### config.mk
export PLATFORM = ihp-sg13g2
export DESIGN_NAME = alu_op_issuer
export DESIGN_NICKNAME = d
export VERILOG_FILES = /design/src/rtl/alu_op_issuer.sv
export SDC_FILE = /design/constraint.sdc
export NUM_CORES = 1
export LEC_CHECK = 0
export BUFFER_PORTS_ARGS = -buffer_cell sg13g2_buf_2
export CAP_MARGIN = 40
export CORE_UTILIZATION = 53
export DETAILED_ROUTE_END_ITERATION = 10
export HOLD_SLACK_MARGIN = 0.02
export PLACE_DENSITY = 0.81
export SYNTH_ARGS = -nofsm -noshare
export SYNTH_HDL_FRONTEND = slang
export SYNTH_SLANG_ARGS = --single-unit
export TNS_END_PERCENT = 100
### constraint.sdc
create_clock -name CLK -period 1.5 [get_ports CLK]
set_clock_uncertainty 0.15 [all_clocks]
set_input_delay 0.15 -clock CLK [delete_from_list [all_inputs] [get_ports CLK]]
set_output_delay 0.15 -clock CLK [all_outputs]
set_load 0.01 [all_outputs]
### src/rtl/alu_op_issuer.sv
// Command-side initiator for the 8-bit registered ALU.
// Queues operation requests, issues one at a time to the ALU, waits out its
// register latency, and returns an in-order tagged response. Commands the ALU
// cannot execute cleanly (unknown opcode, divide by zero) are answered with an
// error response and never reach the ALU.
module alu_op_issuer #(
    parameter int DEPTH   = 4,
    parameter int ALU_LAT = 1
) (
    input  logic        CLK,
    input  logic        Reset,
    input  logic        cmd_valid,
    output logic        cmd_ready,
    input  logic [7:0]  cmd_A,
    input  logic [7:0]  cmd_B,
    input  logic [3:0]  cmd_op,
    input  logic        cmd_cin,
    input  logic [3:0]  cmd_tag,
    output logic [7:0]  alu_A,
    output logic [7:0]  alu_B,
    output logic [3:0]  alu_op_code,
    output logic        alu_C_in,
    input  logic [15:0] alu_Result,
    input  logic        alu_C_out,
    input  logic        alu_Z_flag,
    output logic        rsp_valid,
    input  logic        rsp_ready,
    output logic [15:0] rsp_Result,
    output logic        rsp_C_out,
    output logic        rsp_Z_flag,
    output logic [3:0]  rsp_tag,
    output logic        rsp_err,
    output logic        busy
);

    localparam int AW = $clog2(DEPTH);
    // Wait counter must hold ALU_LAT; keep at least one bit for ALU_LAT = 0.
    localparam int CW = (ALU_LAT < 1) ? 1 : $clog2(ALU_LAT + 1);
    localparam logic [AW:0] COUNT_ONE  = (AW + 1)'(1);
    localparam logic [AW:0] COUNT_FULL = (AW + 1)'(DEPTH);

    typedef struct packed {
        logic [7:0] a;
        logic [7:0] b;
        logic [3:0] op;
        logic       cin;
        logic [3:0] tag;
    } cmd_t;

    typedef enum logic [1:0] {
        S_IDLE = 2'd0,
        S_WAIT = 2'd1,
        S_RESP = 2'd2
    } state_t;

    cmd_t            fifo_mem [DEPTH];
    logic [AW-1:0]   wr_ptr_q;
    logic [AW-1:0]   rd_ptr_q;
    logic [AW:0]     count_q;
    logic [AW:0]     count_d;
    state_t          state_q;
    logic [CW-1:0]   wait_cnt_q;
    logic [3:0]      op_q;
    logic [3:0]      tag_q;

    cmd_t            cmd_in;
    cmd_t            head;
    logic            push;
    logic            pop;
    logic            head_illegal;

    assign cmd_in    = '{a: cmd_A, b: cmd_B, op: cmd_op, cin: cmd_cin, tag: cmd_tag};
    assign head      = fifo_mem[rd_ptr_q];
    // Ready is forced low while reset is held so nothing is lost mid-flush.
    assign cmd_ready = (count_q != COUNT_FULL) && !Reset;
    assign push      = cmd_valid && cmd_ready;
    // Pop only from IDLE; a freshly pushed entry is visible one edge later.
    assign pop       = (state_q == S_IDLE) && (count_q != '0);
    assign head_illegal = (head.op >= 4'd6) || ((head.op == 4'd3) && (head.b == 8'd0));
    assign busy      = (state_q != S_IDLE) || (count_q != '0);

    // Occupancy next-state from the push/pop pair.
    always_comb begin
        count_d = count_q;
        if (push && !pop) begin
            count_d = count_q + COUNT_ONE;
        end else if (!push && pop) begin
            count_d = count_q - COUNT_ONE;
        end
    end

    // Command storage; no reset needed since pointers define validity.
    always_ff @(posedge CLK) begin
        if (push) begin
            fifo_mem[wr_ptr_q] <= cmd_in;
        end
    end

    // FIFO pointers and occupancy; reset flushes the queue.
    always_ff @(posedge CLK or posedge Reset) begin
        if (Reset) begin
            wr_ptr_q <= '0;
            rd_ptr_q <= '0;
            count_q  <= '0;
        end else begin
            if (push) begin
                wr_ptr_q <= wr_ptr_q + AW'(1);
            end
            if (pop) begin
                rd_ptr_q <= rd_ptr_q + AW'(1);
            end
            count_q <= count_d;
        end
    end

    // Issue FSM: screen and issue the head command, wait out the ALU, hold the response.
    always_ff @(posedge CLK or posedge Reset) begin
        if (Reset) begin
            state_q     <= S_IDLE;
            wait_cnt_q  <= '0;
            op_q        <= '0;
            tag_q       <= '0;
            alu_A       <= '0;
            alu_B       <= '0;
            alu_op_code <= '0;
            alu_C_in    <= 1'b0;
            rsp_valid   <= 1'b0;
            rsp_Result  <= '0;
            rsp_C_out   <= 1'b0;
            rsp_Z_flag  <= 1'b1;
            rsp_tag     <= '0;
            rsp_err     <= 1'b0;
        end else begin
            case (state_q)
                S_IDLE: begin
                    if (pop) begin
                        if (head_illegal) begin
                            // Rejected: ALU operands are left untouched.
                            rsp_Result <= '0;
                            rsp_C_out  <= 1'b0;
                            rsp_Z_flag <= 1'b1;
                            rsp_err    <= 1'b1;
                            rsp_tag    <= head.tag;
                            rsp_valid  <= 1'b1;
                            state_q    <= S_RESP;
                        end else begin
                            alu_A       <= head.a;
                            alu_B       <= head.b;
                            alu_op_code <= head.op;
                            alu_C_in    <= head.cin;
                            op_q        <= head.op;
                            tag_q       <= head.tag;
                            wait_cnt_q  <= CW'(ALU_LAT);
                            state_q     <= S_WAIT;
                        end
                    end
                end
                S_WAIT: begin
                    if (wait_cnt_q == '0) begin
                        rsp_Result <= alu_Result;
                        rsp_Z_flag <= alu_Z_flag;
                        // Only add produces a meaningful carry; the ALU's C_out is stale otherwise.
                        rsp_C_out  <= (op_q == 4'd0) ? alu_C_out : 1'b0;
                        rsp_err    <= 1'b0;
                        rsp_tag    <= tag_q;
                        rsp_valid  <= 1'b1;
                        state_q    <= S_RESP;
                    end else begin
                        wait_cnt_q <= wait_cnt_q - CW'(1);
                    end
                end
                S_RESP: begin
                    if (rsp_ready) begin
                        rsp_valid <= 1'b0;
                        state_q   <= S_IDLE;
                    end
                end
                default: begin
                    state_q <= S_IDLE;
                end
            endcase
        end
    end

endmodule

### ihp-sg13g2_excerpts/config.mk
# From ihp-sg13g2/config.mk (excerpt)
# The design's config.mk overrides what is set with ?=.
export DONT_USE_CELLS += \
sg13g2_lgcp_1 \
sg13g2_sighold \
sg13g2_slgcp_1 \
sg13g2_dfrbp_2
export IO_PLACER_V ?= Metal2
export IO_PLACER_H ?= Metal3
export CORE_MARGIN ?= 17.5
export PLACE_DENSITY ?= 0.65
export MIN_ROUTING_LAYER    ?= Metal2
export MAX_ROUTING_LAYER    ?= Metal5
### ihp-sg13g2_excerpts/tech.lef
# From ihp-sg13g2/lef/sg13g2_tech.lef (excerpt)
LAYER Metal1
  TYPE ROUTING ;
  DIRECTION HORIZONTAL ;
  PITCH 0.42 ;
  WIDTH 0.16 ;
END Metal1
LAYER Metal2
  TYPE ROUTING ;
  DIRECTION VERTICAL ;
  PITCH 0.48 ;
  WIDTH 0.20 ;
END Metal2
LAYER Metal3
  TYPE ROUTING ;
  DIRECTION HORIZONTAL ;
  PITCH 0.42 ;
  WIDTH 0.20 ;
END Metal3
LAYER Metal4
  TYPE ROUTING ;
  DIRECTION VERTICAL ;
  PITCH 0.48 ;
  WIDTH 0.20 ;
END Metal4
LAYER Metal5
  TYPE ROUTING ;
  DIRECTION HORIZONTAL ;
  PITCH 0.42 ;
  WIDTH 0.20 ;
END Metal5
# From ihp-sg13g2/lef/sg13g2_stdcell.lef (excerpt)
SITE CoreSite
  CLASS CORE ;
  SIZE 0.48 BY 3.78 ;
END CoreSite
### ihp-sg13g2_excerpts/setRC.tcl
# From ihp-sg13g2/setRC.tcl (excerpt)
# Resistance in kohm and capacitance in pF, per um of wire. Final timing uses extracted values instead.
set_layer_rc -layer Metal2 -resistance 2.53519E-03 -capacitance 1.69121E-04
set_layer_rc -layer Metal3 -resistance 1.54329E-03 -capacitance 1.82832E-04
set_layer_rc -layer Metal4 -resistance 6.31424E-04 -capacitance 1.66454E-04
set_layer_rc -layer Metal5 -resistance 6.84051E-04 -capacitance 8.57431E-05
set_wire_rc -signal -resistance 2.07259E-03 -capacitance 1.73072E-04
set_wire_rc -clock -resistance 2.48603E-03 -capacitance 1.44812E-04
### ihp-sg13g2_excerpts/cells.lib
/* An excerpt, not the whole library; the values are those that the flow read. Cells: for some kinds
   of gate, the type with the most total area after synthesis (run 1). Some cells of the worst setup
   path after layout (run 1) are included. Some of that path's arcs have their delay table, with
   only the index points near the path's slews and loads. Where several tables fit an arc's edges,
   the slowest sets its delay; tables that set no delay on this path are left out. Further tables
   are examples, with their first few index points only. Other cells, attributes and tables are
   omitted. */
/* ihp-sg13g2/lib/sg13g2_stdcell_typ_1p20V_25C.lib */
library (sg13g2_stdcell_typ_1p20V_25C) {
  delay_model : table_lookup;
  capacitive_load_unit (1,pf);
  leakage_power_unit : "1pW";
  time_unit : "1ns";
  voltage_unit : "1V";
  input_threshold_pct_fall : 50;
  input_threshold_pct_rise : 50;
  nom_temperature : 25;
  nom_voltage : 1.2;
  output_threshold_pct_fall : 50;
  output_threshold_pct_rise : 50;
  slew_lower_threshold_pct_fall : 20;
  slew_lower_threshold_pct_rise : 20;
  slew_upper_threshold_pct_fall : 80;
  slew_upper_threshold_pct_rise : 80;
  operating_conditions (sg13g2_stdcell_typ_1p20V_25C) {
    process : 1;
    temperature : 25;
    voltage : 1.2;
  }
  power_lut_template (POWER_7x7ds1) {
    variable_1 : input_transition_time;
    variable_2 : total_output_net_capacitance;
  }
  lu_table_template (TIMING_DELAY_7x7ds1) {
    variable_1 : input_net_transition;
    variable_2 : total_output_net_capacitance;
  }
  power_lut_template (passive_POWER_7x1ds1) {
    variable_1 : input_transition_time;
  }
  cell (sg13g2_buf_2) {
    area : 9.072;
    pin (X) {
      direction : "output";
      function : "A";
      max_capacitance : 0.6;
      timing () {
        related_pin : "A";
        timing_sense : positive_unate;
        timing_type : combinational;
        cell_rise (TIMING_DELAY_7x7ds1) {
          index_1 ("0.0966, 0.174, 0.3294, 0.6408");
          index_2 ("0.001, 0.0468");
          values ( \
            "0.0935084, 0.164723", \
            "0.117733, 0.190429", \
            "0.152792, 0.229717", \
            "0.200937, 0.287749" \
          );
        }
      }
    }
    pin (A) {
      direction : "input";
      capacitance : 0.00261926;
    }
  }
  cell (sg13g2_dfrbpq_1) {
    area : 48.9888;
    cell_leakage_power : 510.516;
    pin (Q) {
      direction : "output";
      function : "IQ";
      max_capacitance : 0.3;
    }
    pin (CLK) {
      direction : "input";
      capacitance : 0.00276968;
      internal_power () {
        rise_power (passive_POWER_7x1ds1) {
          index_1 ("0.0186, 0.0966, 0.174");
          values ( \
            "0.0110468, 0.0106605, 0.0106869" \
          );
        }
      }
    }
    pin (D) {
      direction : "input";
      capacitance : 0.00141962;
    }
    pin (RESET_B) {
      direction : "input";
      capacitance : 0.00508666;
    }
    ff (IQ,IQN) {
      clear : "RESET_B'";
      clocked_on : "CLK";
      next_state : "D";
    }
  }
  cell (sg13g2_dfrbpq_2) {
    area : 50.8032;
    pin (Q) {
      direction : "output";
      function : "IQ";
      max_capacitance : 0.6;
      timing () {
        related_pin : "CLK";
        timing_sense : non_unate;
        timing_type : rising_edge;
        cell_rise (TIMING_DELAY_7x7ds1) {
          index_1 ("0.0186, 0.0966");
          index_2 ("0.001, 0.0468, 0.078");
          values ( \
            "0.167479, 0.239245, 0.282804", \
            "0.205028, 0.276785, 0.320311" \
          );
        }
      }
    }
    pin (CLK) {
      direction : "input";
      capacitance : 0.00277906;
    }
    pin (D) {
      direction : "input";
      capacitance : 0.00142328;
    }
    pin (RESET_B) {
      direction : "input";
      capacitance : 0.00513072;
    }
    ff (IQ,IQN) {
      clear : "RESET_B'";
      clocked_on : "CLK";
      next_state : "D";
    }
  }
  cell (sg13g2_mux2_1) {
    area : 18.144;
    cell_leakage_power : 246.339;
    pin (X) {
      direction : "output";
      function : "(!S*A0)+(S*A1)";
      max_capacitance : 0.3;
      internal_power () {
        related_pin : "S";
        rise_power (POWER_7x7ds1) {
          index_1 ("0.0186, 0.0966, 0.174");
          index_2 ("0.001, 0.0234, 0.039");
          values ( \
            "0.00907677, 0.00945737, 0.00948487", \
            "0.00898543, 0.00934673, 0.00940513", \
            "0.00895423, 0.00924473, 0.00930633" \
          );
        }
      }
    }
    pin (A0) {
      direction : "input";
      capacitance : 0.00278055;
    }
    pin (A1) {
      direction : "input";
      capacitance : 0.00288461;
    }
    pin (S) {
      direction : "input";
      capacitance : 0.00505031;
    }
  }
  cell (sg13g2_mux4_1) {
    area : 38.1024;
    pin (X) {
      direction : "output";
      function : "(A0*(!S0*!S1))+(A1*(S0*!S1))+(A2*(!S0*S1))+(A3*(S0*S1))";
      max_capacitance : 0.3;
      timing () {
        related_pin : "S0";
        timing_sense : negative_unate;
        timing_type : combinational;
        when : "(A2 * !A3 * S1)";
        cell_fall (TIMING_DELAY_7x7ds1) {
          index_1 ("0.0186, 0.0966");
          index_2 ("0.001, 0.0234");
          values ( \
            "0.194835, 0.275779", \
            "0.234428, 0.315231" \
          );
        }
      }
    }
    pin (A0) {
      direction : "input";
      capacitance : 0.0027824;
    }
    pin (A1) {
      direction : "input";
      capacitance : 0.00275974;
    }
    pin (A2) {
      direction : "input";
      capacitance : 0.00278105;
    }
    pin (A3) {
      direction : "input";
      capacitance : 0.00284281;
    }
    pin (S0) {
      direction : "input";
      capacitance : 0.00824878;
    }
    pin (S1) {
      direction : "input";
      capacitance : 0.00501805;
    }
  }
  cell (sg13g2_nand3_1) {
    area : 9.072;
    cell_leakage_power : 87.1848;
    pin (Y) {
      direction : "output";
      function : "!(A*B*C)";
      max_capacitance : 0.3;
    }
    pin (A) {
      direction : "input";
      capacitance : 0.00287977;
    }
    pin (B) {
      direction : "input";
      capacitance : 0.00300949;
    }
    pin (C) {
      direction : "input";
      capacitance : 0.00297917;
    }
  }
  cell (sg13g2_nor4_2) {
    area : 21.7728;
    pin (Y) {
      direction : "output";
      function : "!(A+B+C+D)";
      max_capacitance : 0.6;
      timing () {
        related_pin : "D";
        timing_sense : negative_unate;
        timing_type : combinational;
        cell_rise (TIMING_DELAY_7x7ds1) {
          index_1 ("0.0186, 0.0966");
          index_2 ("0.001, 0.0468");
          values ( \
            "0.0622659, 0.339914", \
            "0.0865372, 0.365531" \
          );
        }
      }
    }
    pin (A) {
      direction : "input";
      capacitance : 0.00575888;
    }
    pin (B) {
      direction : "input";
      capacitance : 0.00571716;
    }
    pin (C) {
      direction : "input";
      capacitance : 0.00567206;
    }
    pin (D) {
      direction : "input";
      capacitance : 0.00553397;
    }
  }
  cell (sg13g2_or4_1) {
    area : 14.5152;
    pin (X) {
      direction : "output";
      function : "(A+B+C+D)";
      max_capacitance : 0.3;
      timing () {
        related_pin : "B";
        timing_sense : positive_unate;
        timing_type : combinational;
        cell_fall (TIMING_DELAY_7x7ds1) {
          index_1 ("0.0186, 0.0966, 0.174");
          index_2 ("0.001, 0.0234, 0.039");
          values ( \
            "0.181325, 0.268258, 0.309495", \
            "0.207851, 0.294941, 0.336359", \
            "0.227657, 0.315357, 0.35701" \
          );
        }
      }
    }
    pin (A) {
      direction : "input";
      capacitance : 0.00258785;
    }
    pin (B) {
      direction : "input";
      capacitance : 0.00249715;
    }
    pin (C) {
      direction : "input";
      capacitance : 0.00246439;
    }
    pin (D) {
      direction : "input";
      capacitance : 0.00238229;
    }
  }
}
### The excerpt's cells in the synthesized netlist (run 1)

Instances and area
* dfrbpq_1: count 159, area of all instances 7789.2 um^2
* mux2_1: count 140, area of all instances 2540.2 um^2
* mux4_1: count 26, area of all instances 990.7 um^2
* nand3_1: count 55, area of all instances 499.0 um^2
* buf_2: count 14, area of all instances 127.0 um^2
* nor4_2: count 2, area of all instances 43.5 um^2
* or4_1: count 2, area of all instances 29.0 um^2
* types not in the excerpt (28): count 197, area of all instances 1977.7 um^2
* all cells: count 595, area of all instances 13996.3 um^2

### Worst setup path after layout (run 1), arc by arc

With extracted wires. A load is pins plus wire; the timer also models wire resistance, so a delay can differ from the table's value at that load.

* path kind: flip-flop to flip-flop
* launch clock arrival: 0.3679 ns

Arcs
* dfrbpq_2: timing arc CLK->Q, edge in and out rise->rise, wire delay to the input 0.0000 ns, slew at the input 0.0253 ns, fanout 3, output load 0.0302 pF, arc delay 0.2164 ns, arrival at the output 0.5843 ns
* buf_8: timing arc A->X, edge in and out rise->rise, wire delay to the input 0.0003 ns, slew at the input 0.0723 ns, fanout 5, output load 0.0593 pF, arc delay 0.1046 ns, arrival at the output 0.6891 ns
* mux4_1: timing arc S0->X, edge in and out rise->fall, wire delay to the input 0.0005 ns, slew at the input 0.0430 ns, fanout 2, output load 0.0131 pF, arc delay 0.2507 ns, arrival at the output 0.9404 ns
* or4_1: timing arc B->X, edge in and out fall->fall, wire delay to the input 0.0002 ns, slew at the input 0.0688 ns, fanout 2, output load 0.0124 pF, arc delay 0.2425 ns, arrival at the output 1.1831 ns
* nor4_2: timing arc D->Y, edge in and out fall->rise, wire delay to the input 0.0002 ns, slew at the input 0.0712 ns, fanout 3, output load 0.0195 pF, arc delay 0.1911 ns, arrival at the output 1.3744 ns
* buf_2: timing arc A->X, edge in and out rise->rise, wire delay to the input 0.0004 ns, slew at the input 0.2170 ns, fanout 4, output load 0.0337 pF, arc delay 0.1799 ns, arrival at the output 1.5547 ns
* buf_8: timing arc A->X, edge in and out rise->rise, wire delay to the input 0.0007 ns, slew at the input 0.0819 ns, fanout 3, output load 0.0135 pF, arc delay 0.0915 ns, arrival at the output 1.6469 ns
* or2_1: timing arc B->X, edge in and out rise->rise, wire delay to the input 0.0001 ns, slew at the input 0.0232 ns, fanout 1, output load 0.0084 pF, arc delay 0.0760 ns, arrival at the output 1.7230 ns
* nand3_1: timing arc A->Y, edge in and out rise->fall, wire delay to the input 0.0002 ns, slew at the input 0.0443 ns, fanout 1, output load 0.0051 pF, arc delay 0.0781 ns, arrival at the output 1.8012 ns

* data arrival time: 1.8013 ns
* data required time: 1.5859 ns
* path slack: -0.2154 ns

==> flow_metrics.env, run 1 <==
export IMPL_grt_antenna_before_repair=0
export IMPL_clk_latency_ns=0.37
export IMPL_synth_flop_cell="dfrbpq_1"
export IMPL_swShare_pct=26.3
export IMPL_p_sw_uw=5840
export IMPL_syn2layout_area_growth_pct=33.6
export IMPL_hold_viol=0
export IMPL_dieArea_um2=39000
export IMPL_cts_buffers=49
export IMPL_initial_utilization_pct=54.3
export IMPL_grt_pass1_wl_um=44200
export IMPL_drive_above_1_share_pct=22.3
export IMPL_ff2ff_path_depth=8
export IMPL_htreeDepth=5
export IMPL_port_buffers=93
export IMPL_power_frac_clock_pct=20.7
export IMPL_hold_depth=2
export IMPL_cts_tree="done"
export IMPL_start_kind="flop"
export IMPL_clk_pin_slew_worst_paths_ns=0.03
export IMPL_drt_pass1_iter_count=5
export IMPL_nWellTaps=0
export IMPL_worstReg2RegEnd="alu_A[4]"
export IMPL_cp_data_required_time_ns=1.59
export IMPL_netlist_area_um2=14000
export IMPL_fin_crit_ns=1.72
export IMPL_final_core_util_pct=72.6
export IMPL_dp_cells=855
export IMPL_track_usage_pct=9.85
export IMPL_max_freq_ghz=0.583
export IMPL_metal4_usage_pct=0.465
export IMPL_syn_inst=595
export IMPL_n_antenna_cell=0
export IMPL_reg2reg_slack_ns=-0.22
export IMPL_boundaryPins=94
export IMPL_power_leakage_uw=0.632
export IMPL_fin_ws_ns=-0.215
export IMPL_grt_pass1_vias=6169
export IMPL_cp_max_fo=5
export IMPL_routed_wl_um=29300
export IMPL_metal3_usage_pct=13.9
export IMPL_ys_seq_area_share_pct=55.7
export IMPL_end_kind="flop"
export IMPL_drv_fanout=1
export IMPL_slew_headroom_pct=88.5
export IMPL_finalNetCount=1020
export IMPL_grt_max_degree=17
export IMPL_gp_congestion=0.468
export IMPL_die_w_um=198
export IMPL_setup_viol=52
export IMPL_violations="fanout limit, setup timing"
export IMPL_synth_avg_cell_area_um2=23.5
export IMPL_placementRows=42
export IMPL_root_buffer="buf_8"
export IMPL_seqPwrFrac_pct=43.5
export IMPL_r2r_start="rd_ptr_q[0]"
export IMPL_cp_arrival_ns=1.80
export IMPL_ir_worst_vdd_mv=14.5
export IMPL_comb_power_share_pct=35.8
export IMPL_tightest_slew_ns=0.288
export IMPL_dpl_hpwl_um=19900
export IMPL_yosysWarnings=1
export IMPL_cts_path_max_buffers=3
export IMPL_synth_cell_type_count=35
export IMPL_critPathKind="reg -> reg"
export IMPL_finalMaxSlewViolations=0
export IMPL_clock_sinks=159
export IMPL_avgViaCountPerCell=6.19
export IMPL_grt_busiest_layer="Metal2"
export IMPL_p_per_area_nw_per_um2=1180
export IMPL_first_iter_violations=506
export IMPL_rsz0062_at_grt="true"
export IMPL_final_common_cell="dfrbpq_1"
export IMPL_min_period_over_period_pct=114
export IMPL_metal2_usage_pct=26.4
export IMPL_core_area_um2=25800
export IMPL_grt_ovfl_total=0
export IMPL_status="finished, violations left"
export IMPL_min_path_type="reg -> reg"
export IMPL_ant_nets=0
export IMPL_hold_end="op_q[3]"
export IMPL_routedWlPerCell_um=30.1
export IMPL_stdcell_count=973
export IMPL_mostFrequentLayoutCells="dfrbpq_1, mux2_1, buf_2"
export IMPL_drc=0
export IMPL_ys_ff_latch=159
export IMPL_maxCapViolCount=0
export IMPL_fp_dieH_um=198
export IMPL_vias=6027
export IMPL_intPower_uw=16300
export IMPL_min_from="op_q[3]"
worst max-delay path, cell delays in order (launching register included):
cell and delay [ns]:
dfrbpq_2 0.22, buf_8 0.10, mux4_1 0.25, or4_1 0.24
nor4_2 0.19, buf_2 0.18, buf_8 0.09, or2_1 0.08
nand3_1 0.08
Yosys cell counts (3+ instances only):
master	instances	area share (%)
buf_4	8	0.83
o21ai_1	21	1.4
a21oi_1	22	1.4
inv_1	11	0.43
a21o_1	4	0.36
dfrbpq_1	159	56
buf_1	13	0.67
and2_1	25	1.6
buf_2	14	0.91
or2_1	16	1.0
nand3_1	55	3.6
nor2_1	9	0.47
buf_8	5	0.84
xnor2_1	7	0.73
nor2b_1	16	1.0
mux4_1	26	7.1
a21oi_2	3	0.31
mux2_1	140	18
nand2_1	16	0.83
stage by stage:
step                setup TNS, ns  setup WS, ns  total power (µW)  hold slack [ns]  area [µm²]
floorplan                -0.00141     -0.000141             14600           0.0813       14700
global placement            -5.31        -0.154             16300            0.124       16000
detailed placement          -6.78        -0.208             16700            0.130       16000
CTS                         -8.44        -0.206             21700            0.137       18500
global route               -13.14        -0.300             23200            0.142       18700
finish                      -9.09        -0.215             22200            0.141       18700
registers in the layout, indices dropped and copies added (netlist names), 2 cells and up:
register	flops
wr_ptr_q	2
rd_ptr_q	2
state_q	2
op_q	4
alu_A	8
rsp_tag	4
fifo_mem	100
alu_B	8
rsp_Result	16
tag_q	4
count_q	3
routing by layer:
metal | wire length (µm) | vias to the layer above
Metal1 | - | 2952
Metal2 | 16400 | 2886
Metal3 | 11700 | 186
Metal4 | 1140 | 3
Metal5 | 60 | -
cells by family after synthesis:
| logic type | Yosys count | synth area share [%] |
|---|---|---|
| mux | 166 | 25.2 |
| flops | 159 | 55.7 |
| simple gates | 157 | 10.3 |
| buf+inv | 53 | 4.33 |
| compound gates | 51 | 3.56 |
| xor+xnor | 8 | 0.830 |
| other cells | 1 | 0.0519 |
final cells by class:
class	instances	area, µm²
clock buffers	50	1510
clock inverters	1	5.44
fillers	958	7050
inverters	11	61.7
multi-input cells	382	5650
flip-flops and latches	159	7790
tie cells	100	726
repair buffers	270	2950
worst max-delay path by stage:
| stage | from | slack, ns | to | cells after the start |
|---|---|---|---|---|
| 4_1_cts | rd_ptr_q[0] | -0.21 | alu_A[4] | 8 |
| 3_5_place_dp | rd_ptr_q[0] | -0.21 | alu_A[4] | 8 |
| 6_report | rd_ptr_q[0] | -0.22 | alu_A[4] | 8 |
| 5_1_grt | rd_ptr_q[0] | -0.30 | alu_A[1] | 10 |
| 2_1_floorplan | rd_ptr_q[0] | -0.0001 | rsp_C_out | 8 |
| 3_3_place_gp | rd_ptr_q[0] | -0.15 | alu_A[4] | 8 |
what timing repair did:
action,in CTS,in global routing
pin swaps,30,10
hold buffers,47,0
setup buffers,8,14
endpoints found under the setup margin,88,144
endpoints found under the hold margin,125,0
gates resized for setup,22,23
power groups by stage:
stage | combinational [µW] | sequential (µW) | clock (µW)
after detailed placement | 7140 | 9590 | 0
final | 7940 | 9630 | 4590
after global placement | 6850 | 9480 | 0
after global routing | 8530 | 9810 | 4810
after CTS | 7540 | 9570 | 4600
after floorplan | 5270 | 9320 | 0
No activity file was read; power rests on OpenSTA's default activity.
==> run 2, diff against run 1 <==
Settings changed: CORE_UTILIZATION 53 to 46, CTS_BUF_LIST from default to sg13g2_buf_16, PLACE_DENSITY 0.81 to 0.72.
==> flow_metrics.env, run 2 (synthesis gave the netlist of run 1 again) <==
export IMPL_cts_path_max_buffers=3
export IMPL_min_path_type="reg -> reg"
export IMPL_drv_fanout=1
export IMPL_hold_viol=0
export IMPL_routedWlPerCell_um=28.3
export IMPL_ant_nets=0
export IMPL_p_per_area_nw_per_um2=1220
export IMPL_wl_metal3_um=11700
export IMPL_routed_wl_um=27000
export IMPL_fp_dieH_um=209
export IMPL_dieArea_um2=43900
export IMPL_syn2layout_area_growth_pct=37.6
export IMPL_grt_antenna_before_repair=0
export IMPL_placementRows=45
export IMPL_root_buffer="buf_16"
export IMPL_drive_above_1_share_pct=20.9
export IMPL_cp_max_fo=8
export IMPL_grt_ovfl_total=0
export IMPL_max_freq_ghz=0.606
export IMPL_cp_data_required_time_ns=1.51
export IMPL_wirelength_metal2_um=14800
export IMPL_largest_reg_flops=100
export IMPL_clock_sinks=159
export IMPL_track_usage_pct=8.27
export IMPL_largest_register="fifo_mem"
export IMPL_die_w_um=209
export IMPL_violations="fanout limit, setup timing"
export IMPL_first_iter_violations=320
export IMPL_clk_pin_slew_worst_paths_ns=0.02
export IMPL_end_kind="flop"
export IMPL_cts_tree="done"
export IMPL_fin_ws_ns=-0.151
export IMPL_ir_worst_vdd_mv=10.2
export IMPL_tightest_slew_ns=0.245
export IMPL_core_area_um2=29600
export IMPL_power_leakage_uw=0.841
export IMPL_port_buffers=93
export IMPL_min_period_over_period_pct=110
export IMPL_vias=5583
export IMPL_nWellTaps=0
export IMPL_final_core_util_pct=65.1
export IMPL_maxCapViolCount=0
export IMPL_reg_top3="fifo_mem (100), rsp_Result (16)"
export IMPL_cts_buffers=49
export IMPL_finalNetCount=1000
export IMPL_metal2_usage_pct=21.0
export IMPL_place_ws_ns=-0.260
export IMPL_dpl_hpwl_um=19600
export IMPL_grt_max_degree=17
export IMPL_critPathKind="reg -> reg"
export IMPL_avgViaCountPerCell=5.86
export IMPL_drt_pass1_iter_count=4
export IMPL_grt_busiest_layer="Metal2"
export IMPL_grt_pass1_wl_um=42500
export IMPL_mostFrequentLayoutCells="dfrbpq_1, mux2_1, buf_2"
export IMPL_drc=0
export IMPL_initial_utilization_pct=47.4
export IMPL_fin_crit_ns=1.65
export IMPL_setup_viol=52
export IMPL_finalMaxSlewViolations=0
export IMPL_boundaryPins=94
export IMPL_dr_wl_metal4_um=449
export IMPL_start_kind="flop"
export IMPL_cp_arrival_ns=1.66
export IMPL_metal3_usage_pct=12.9
export IMPL_final_common_cell="dfrbpq_1"
export IMPL_metal4_usage_pct=0.0901
export IMPL_gp_congestion=0.536
export IMPL_clk_latency_ns=0.29
export IMPL_slew_headroom_pct=90.2
export IMPL_grt_pass1_vias=6120
export IMPL_htreeDepth=5
export IMPL_rsz0062_at_grt="true"
export IMPL_tns_ns=-5.22
export IMPL_n_antenna_cell=0
export IMPL_status="finished, violations left"
## run 2: changes by cell type in the layout (fill, tap and decap cells not counted), sizes merged
cell	previous run	this run
buf	273	252
inv	12	13
## run 2: repair_timing
item	4_1_cts	5_1_grt
resized for setup	8	15
setup buffers	2	7
hold buffers	47	0
hold endpoints to repair	123	0
pin swaps	22	8
setup endpoints to repair	51	98
## run 2: critical path, stage by stage (launching register included)
cell and delay [ns]:
dfrbpq_2 0.21, buf_16 0.10, mux4_1 0.25, or4_1 0.23
nor4_2 0.11, buf_2 0.13, buf_8 0.11, buf_16 0.08
or2_1 0.07, nand3_1 0.07
## run 2: power by group
part	internal (µW)	switching [µW]
clock network	4730	1660
registers	8660	892
logic	4340	3240
## run 2: per-layer routing
| metal | vias up | share of wire [%] |
|---|---|---|
| Metal2 | 2586 | 55 |
| Metal4 | 0 | 1.7 |
| Metal5 | - | 0 |
| Metal3 | 81 | 43 |
| Metal1 | 2916 | - |
## run 2: path summary, 6_finish.rpt
check                           cells past startpoint  endpoint  slack (ns)   startpoint
worst max-delay path                                9  alu_A[2]       -0.15  rd_ptr_q[0]
worst max register to register                      9  alu_A[2]       -0.15  rd_ptr_q[0]
worst min register to register                      2   op_q[3]        0.14      op_q[3]
min in group asynchronous                           3  alu_B[3]        0.39        Reset
worst min-delay path                                2   op_q[3]        0.14      op_q[3]
max in group asynchronous                           5  alu_A[4]        0.36        Reset
## run 2: area by class of cell
class	count	area [µm²]
fill	1264	10300
tie	100	726
inverter	11	61.7
clock inverter	2	10.9
clock buffer	49	2220
sequential	159	7790
timing repair buffer	250	2810
multi-input combinational	382	5640
## run 2: stage by stage
| step | total power, µW | cell area, µm² | cells | hold WS [ns] |
|---|---|---|---|---|
| 2_1_floorplan | 14600 | 14700 | 694 | 0.0813 |
| 3_3_place_gp | 16500 | 16000 | 846 | 0.124 |
| 3_5_place_dp | 16700 | 16000 | 846 | 0.140 |
| 4_1_cts | 23400 | 19100 | 946 | 0.148 |
| 5_1_grt | 24600 | 19300 | 953 | 0.165 |
| 6_report | 23500 | 19300 | 953 | 0.143 |
==> run 3, diff against run 2 <==
Settings changed: CELL_PAD_IN_SITES_DETAIL_PLACEMENT from default to 1, CELL_PAD_IN_SITES_GLOBAL_PLACEMENT from default to 1, CORE_UTILIZATION 46 to 45, MAX_ROUTING_LAYER from default to Metal4, PLACE_DENSITY 0.72 to 0.81.
==> flow_metrics.env, run 3 (synthesis gave the netlist of run 1 again) <==
export IMPL_status="finished, violations left"
export IMPL_violations="fanout limit, setup timing"
export IMPL_grt_ovfl_total=0
export IMPL_min_path_type="in -> reg"
export IMPL_p_per_area_nw_per_um2=1250
export IMPL_clock_sinks=159
export IMPL_core_area_um2=30500
export IMPL_vias=6017
export IMPL_hold_viol=0
export IMPL_clk_pin_slew_worst_paths_ns=0.02
export IMPL_path_buf_inv=5
export IMPL_finalMaxSlewViolations=0
export IMPL_htreeDepth=5
export IMPL_cts_buffers=49
export IMPL_setup_viol=52
export IMPL_max_stage_delay_ns=0.27
export IMPL_port_buffers=93
export IMPL_crit_family="buffers and inverters"
export IMPL_clk_latency_ns=0.29
export IMPL_first_iter_violations=351
export IMPL_drt_pass1_iter_count=4
export IMPL_power_leakage_uw=0.777
export IMPL_dieArea_um2=44700
export IMPL_cts_tree="done"
export IMPL_power_uw=24400
export IMPL_grt_antenna_before_repair=0
export IMPL_dpl_hpwl_um=21300
export IMPL_track_usage_pct=13.8
export IMPL_multiInputGateArea_um2=5650
export IMPL_placementRows=46
export IMPL_routedWlPerCell_um=34.6
export IMPL_max_freq_ghz=0.573
export IMPL_tightest_slew_ns=0.289
export IMPL_regArea_um2=7790
export IMPL_avgViaCountPerCell=6.16
export IMPL_die_w_um=211
export IMPL_crit_slowest_cell="mux4_1"
export IMPL_cts_path_max_buffers=3
export IMPL_initial_utilization_pct=45.8
export IMPL_gp_congestion=0.618
export IMPL_fin_crit_ns=1.74
export IMPL_drive_above_1_share_pct=21.5
export IMPL_ant_nets=0
export IMPL_end_kind="flop"
export IMPL_rsz0062_at_grt="true"
export IMPL_ir_worst_vdd_mv=13.4
export IMPL_final_common_cell="dfrbpq_1"
export IMPL_syn2layout_area_growth_pct=39.6
export IMPL_cp_max_fo=8
export IMPL_routed_wl_um=33800
export IMPL_fp_dieH_um=211
export IMPL_drc=0
export IMPL_num_fill_cells=1698
export IMPL_wirelength_metal2_um=19400
export IMPL_critPathKind="reg -> reg"
export IMPL_cp_data_required_time_ns=1.52
export IMPL_largest_register="fifo_mem"
export IMPL_fin_ws_ns=-0.244
export IMPL_mostFrequentLayoutCells="dfrbpq_1, mux2_1, buf_2"
export IMPL_drv_fanout=1
export IMPL_n_antenna_cell=0
export IMPL_grt_max_degree=17
export IMPL_nWellTaps=0
export IMPL_wl_metal3_um=13400
export IMPL_cp_arrival_ns=1.76
export IMPL_largest_reg_flops=100
export IMPL_whs_ns=0.0596
export IMPL_finalNetCount=1023
export IMPL_reg_top3="fifo_mem (100), rsp_Result (16)"
export IMPL_grt_pass1_wl_um=50800
export IMPL_crit_chain="buf_8, buf_1, mux4_1, or4_1, nor4_2, buf_4, buf_16, buf_16, nand3_1, nand3_1"
export IMPL_grt_pass1_vias=6511
export IMPL_final_core_util_pct=64.0
export IMPL_maxCapViolCount=0
export IMPL_slew_headroom_pct=88.5
export IMPL_dr_wl_metal4_um=1070
export IMPL_start_kind="flop"
export IMPL_boundaryPins=94
export IMPL_min_period_over_period_pct=116
export IMPL_root_buffer="buf_16"
run 3: cell types whose count changed in the layout (fill, tap and decap cells not counted), moves of 2 or more:
| cell | before | now |
|---|---|---|
| buf_1 | 72 | 90 |
| buf_4 | 4 | 8 |
| buf_8 | 11 | 17 |
| buf_2 | 112 | 109 |
| dlygate4sd3_1 | 47 | 45 |
run 3: where the power goes:
part | switching [µW] | total (µW) | internal (µW)
sequential | 969 | 9630 | 8660
clock | 1770 | 6500 | 4730
combinational | 3670 | 8250 | 4570
run 3: per-layer routing:
layer	vias to the layer above	GRT usage [%]	share of wire [%]
Metal1	2968	-	-
Metal3	141	13.9	40
Metal2	2908	27.4	57
Metal4	0	0.0495	3.2
Metal5	-	-	0
run 3: tightest hold or removal path: stages:
cell and delay (ns):
buf_2 0.08, a21oi_2 0.07, nand3_1 0.08, xnor2_1 0.07
run 3: per-stage QoR:
stage / setup slack [ns] / cell area [µm²] / setup TNS [ns] / cells
3_3_place_gp: -0.160 / 16100 / -5.65 / 856
6_report: -0.244 / 19500 / -9.96 / 976
3_5_place_dp: -0.199 / 16100 / -6.97 / 856
2_1_floorplan: -0.000141 / 14700 / -0.00141 / 694
5_1_grt: -0.297 / 19500 / -12.55 / 976
4_1_cts: -0.180 / 19300 / -6.62 / 966
run 3: area by class of cell:
class                           instances  area share (%)
Sequential cell                       159            39.9
Clock buffer                           49            11.4
Inverter                               11           0.316
Tie cell                              100            3.71
Timing Repair Buffer                  273            15.7
Multi-Input combinational cell        382            28.9
Clock inverter                          2          0.0557
run 3: final timing paths:
kind                        startpoint          end  slack [ns]  cells after the start
setup / recovery           rd_ptr_q[0]     tag_q[2]       -0.24                     10
hold / removal                   Reset  wr_ptr_q[1]        0.06                      4
setup reg to reg           rd_ptr_q[0]     tag_q[2]       -0.24                     10
hold reg to reg             rsp_Z_flag   rsp_Z_flag        0.17                      1
max in group asynchronous        Reset      op_q[1]        0.71                      4
min in group asynchronous        Reset   wait_cnt_q        0.11                      3
run 3: what timing repair did:
action	in CTS	in global routing
setup buffers	15	12
setup endpoints to repair	82	121
pin swaps	34	16
hold buffers	45	0
endpoints found under the hold margin	123	0
gates resized for setup	18	21
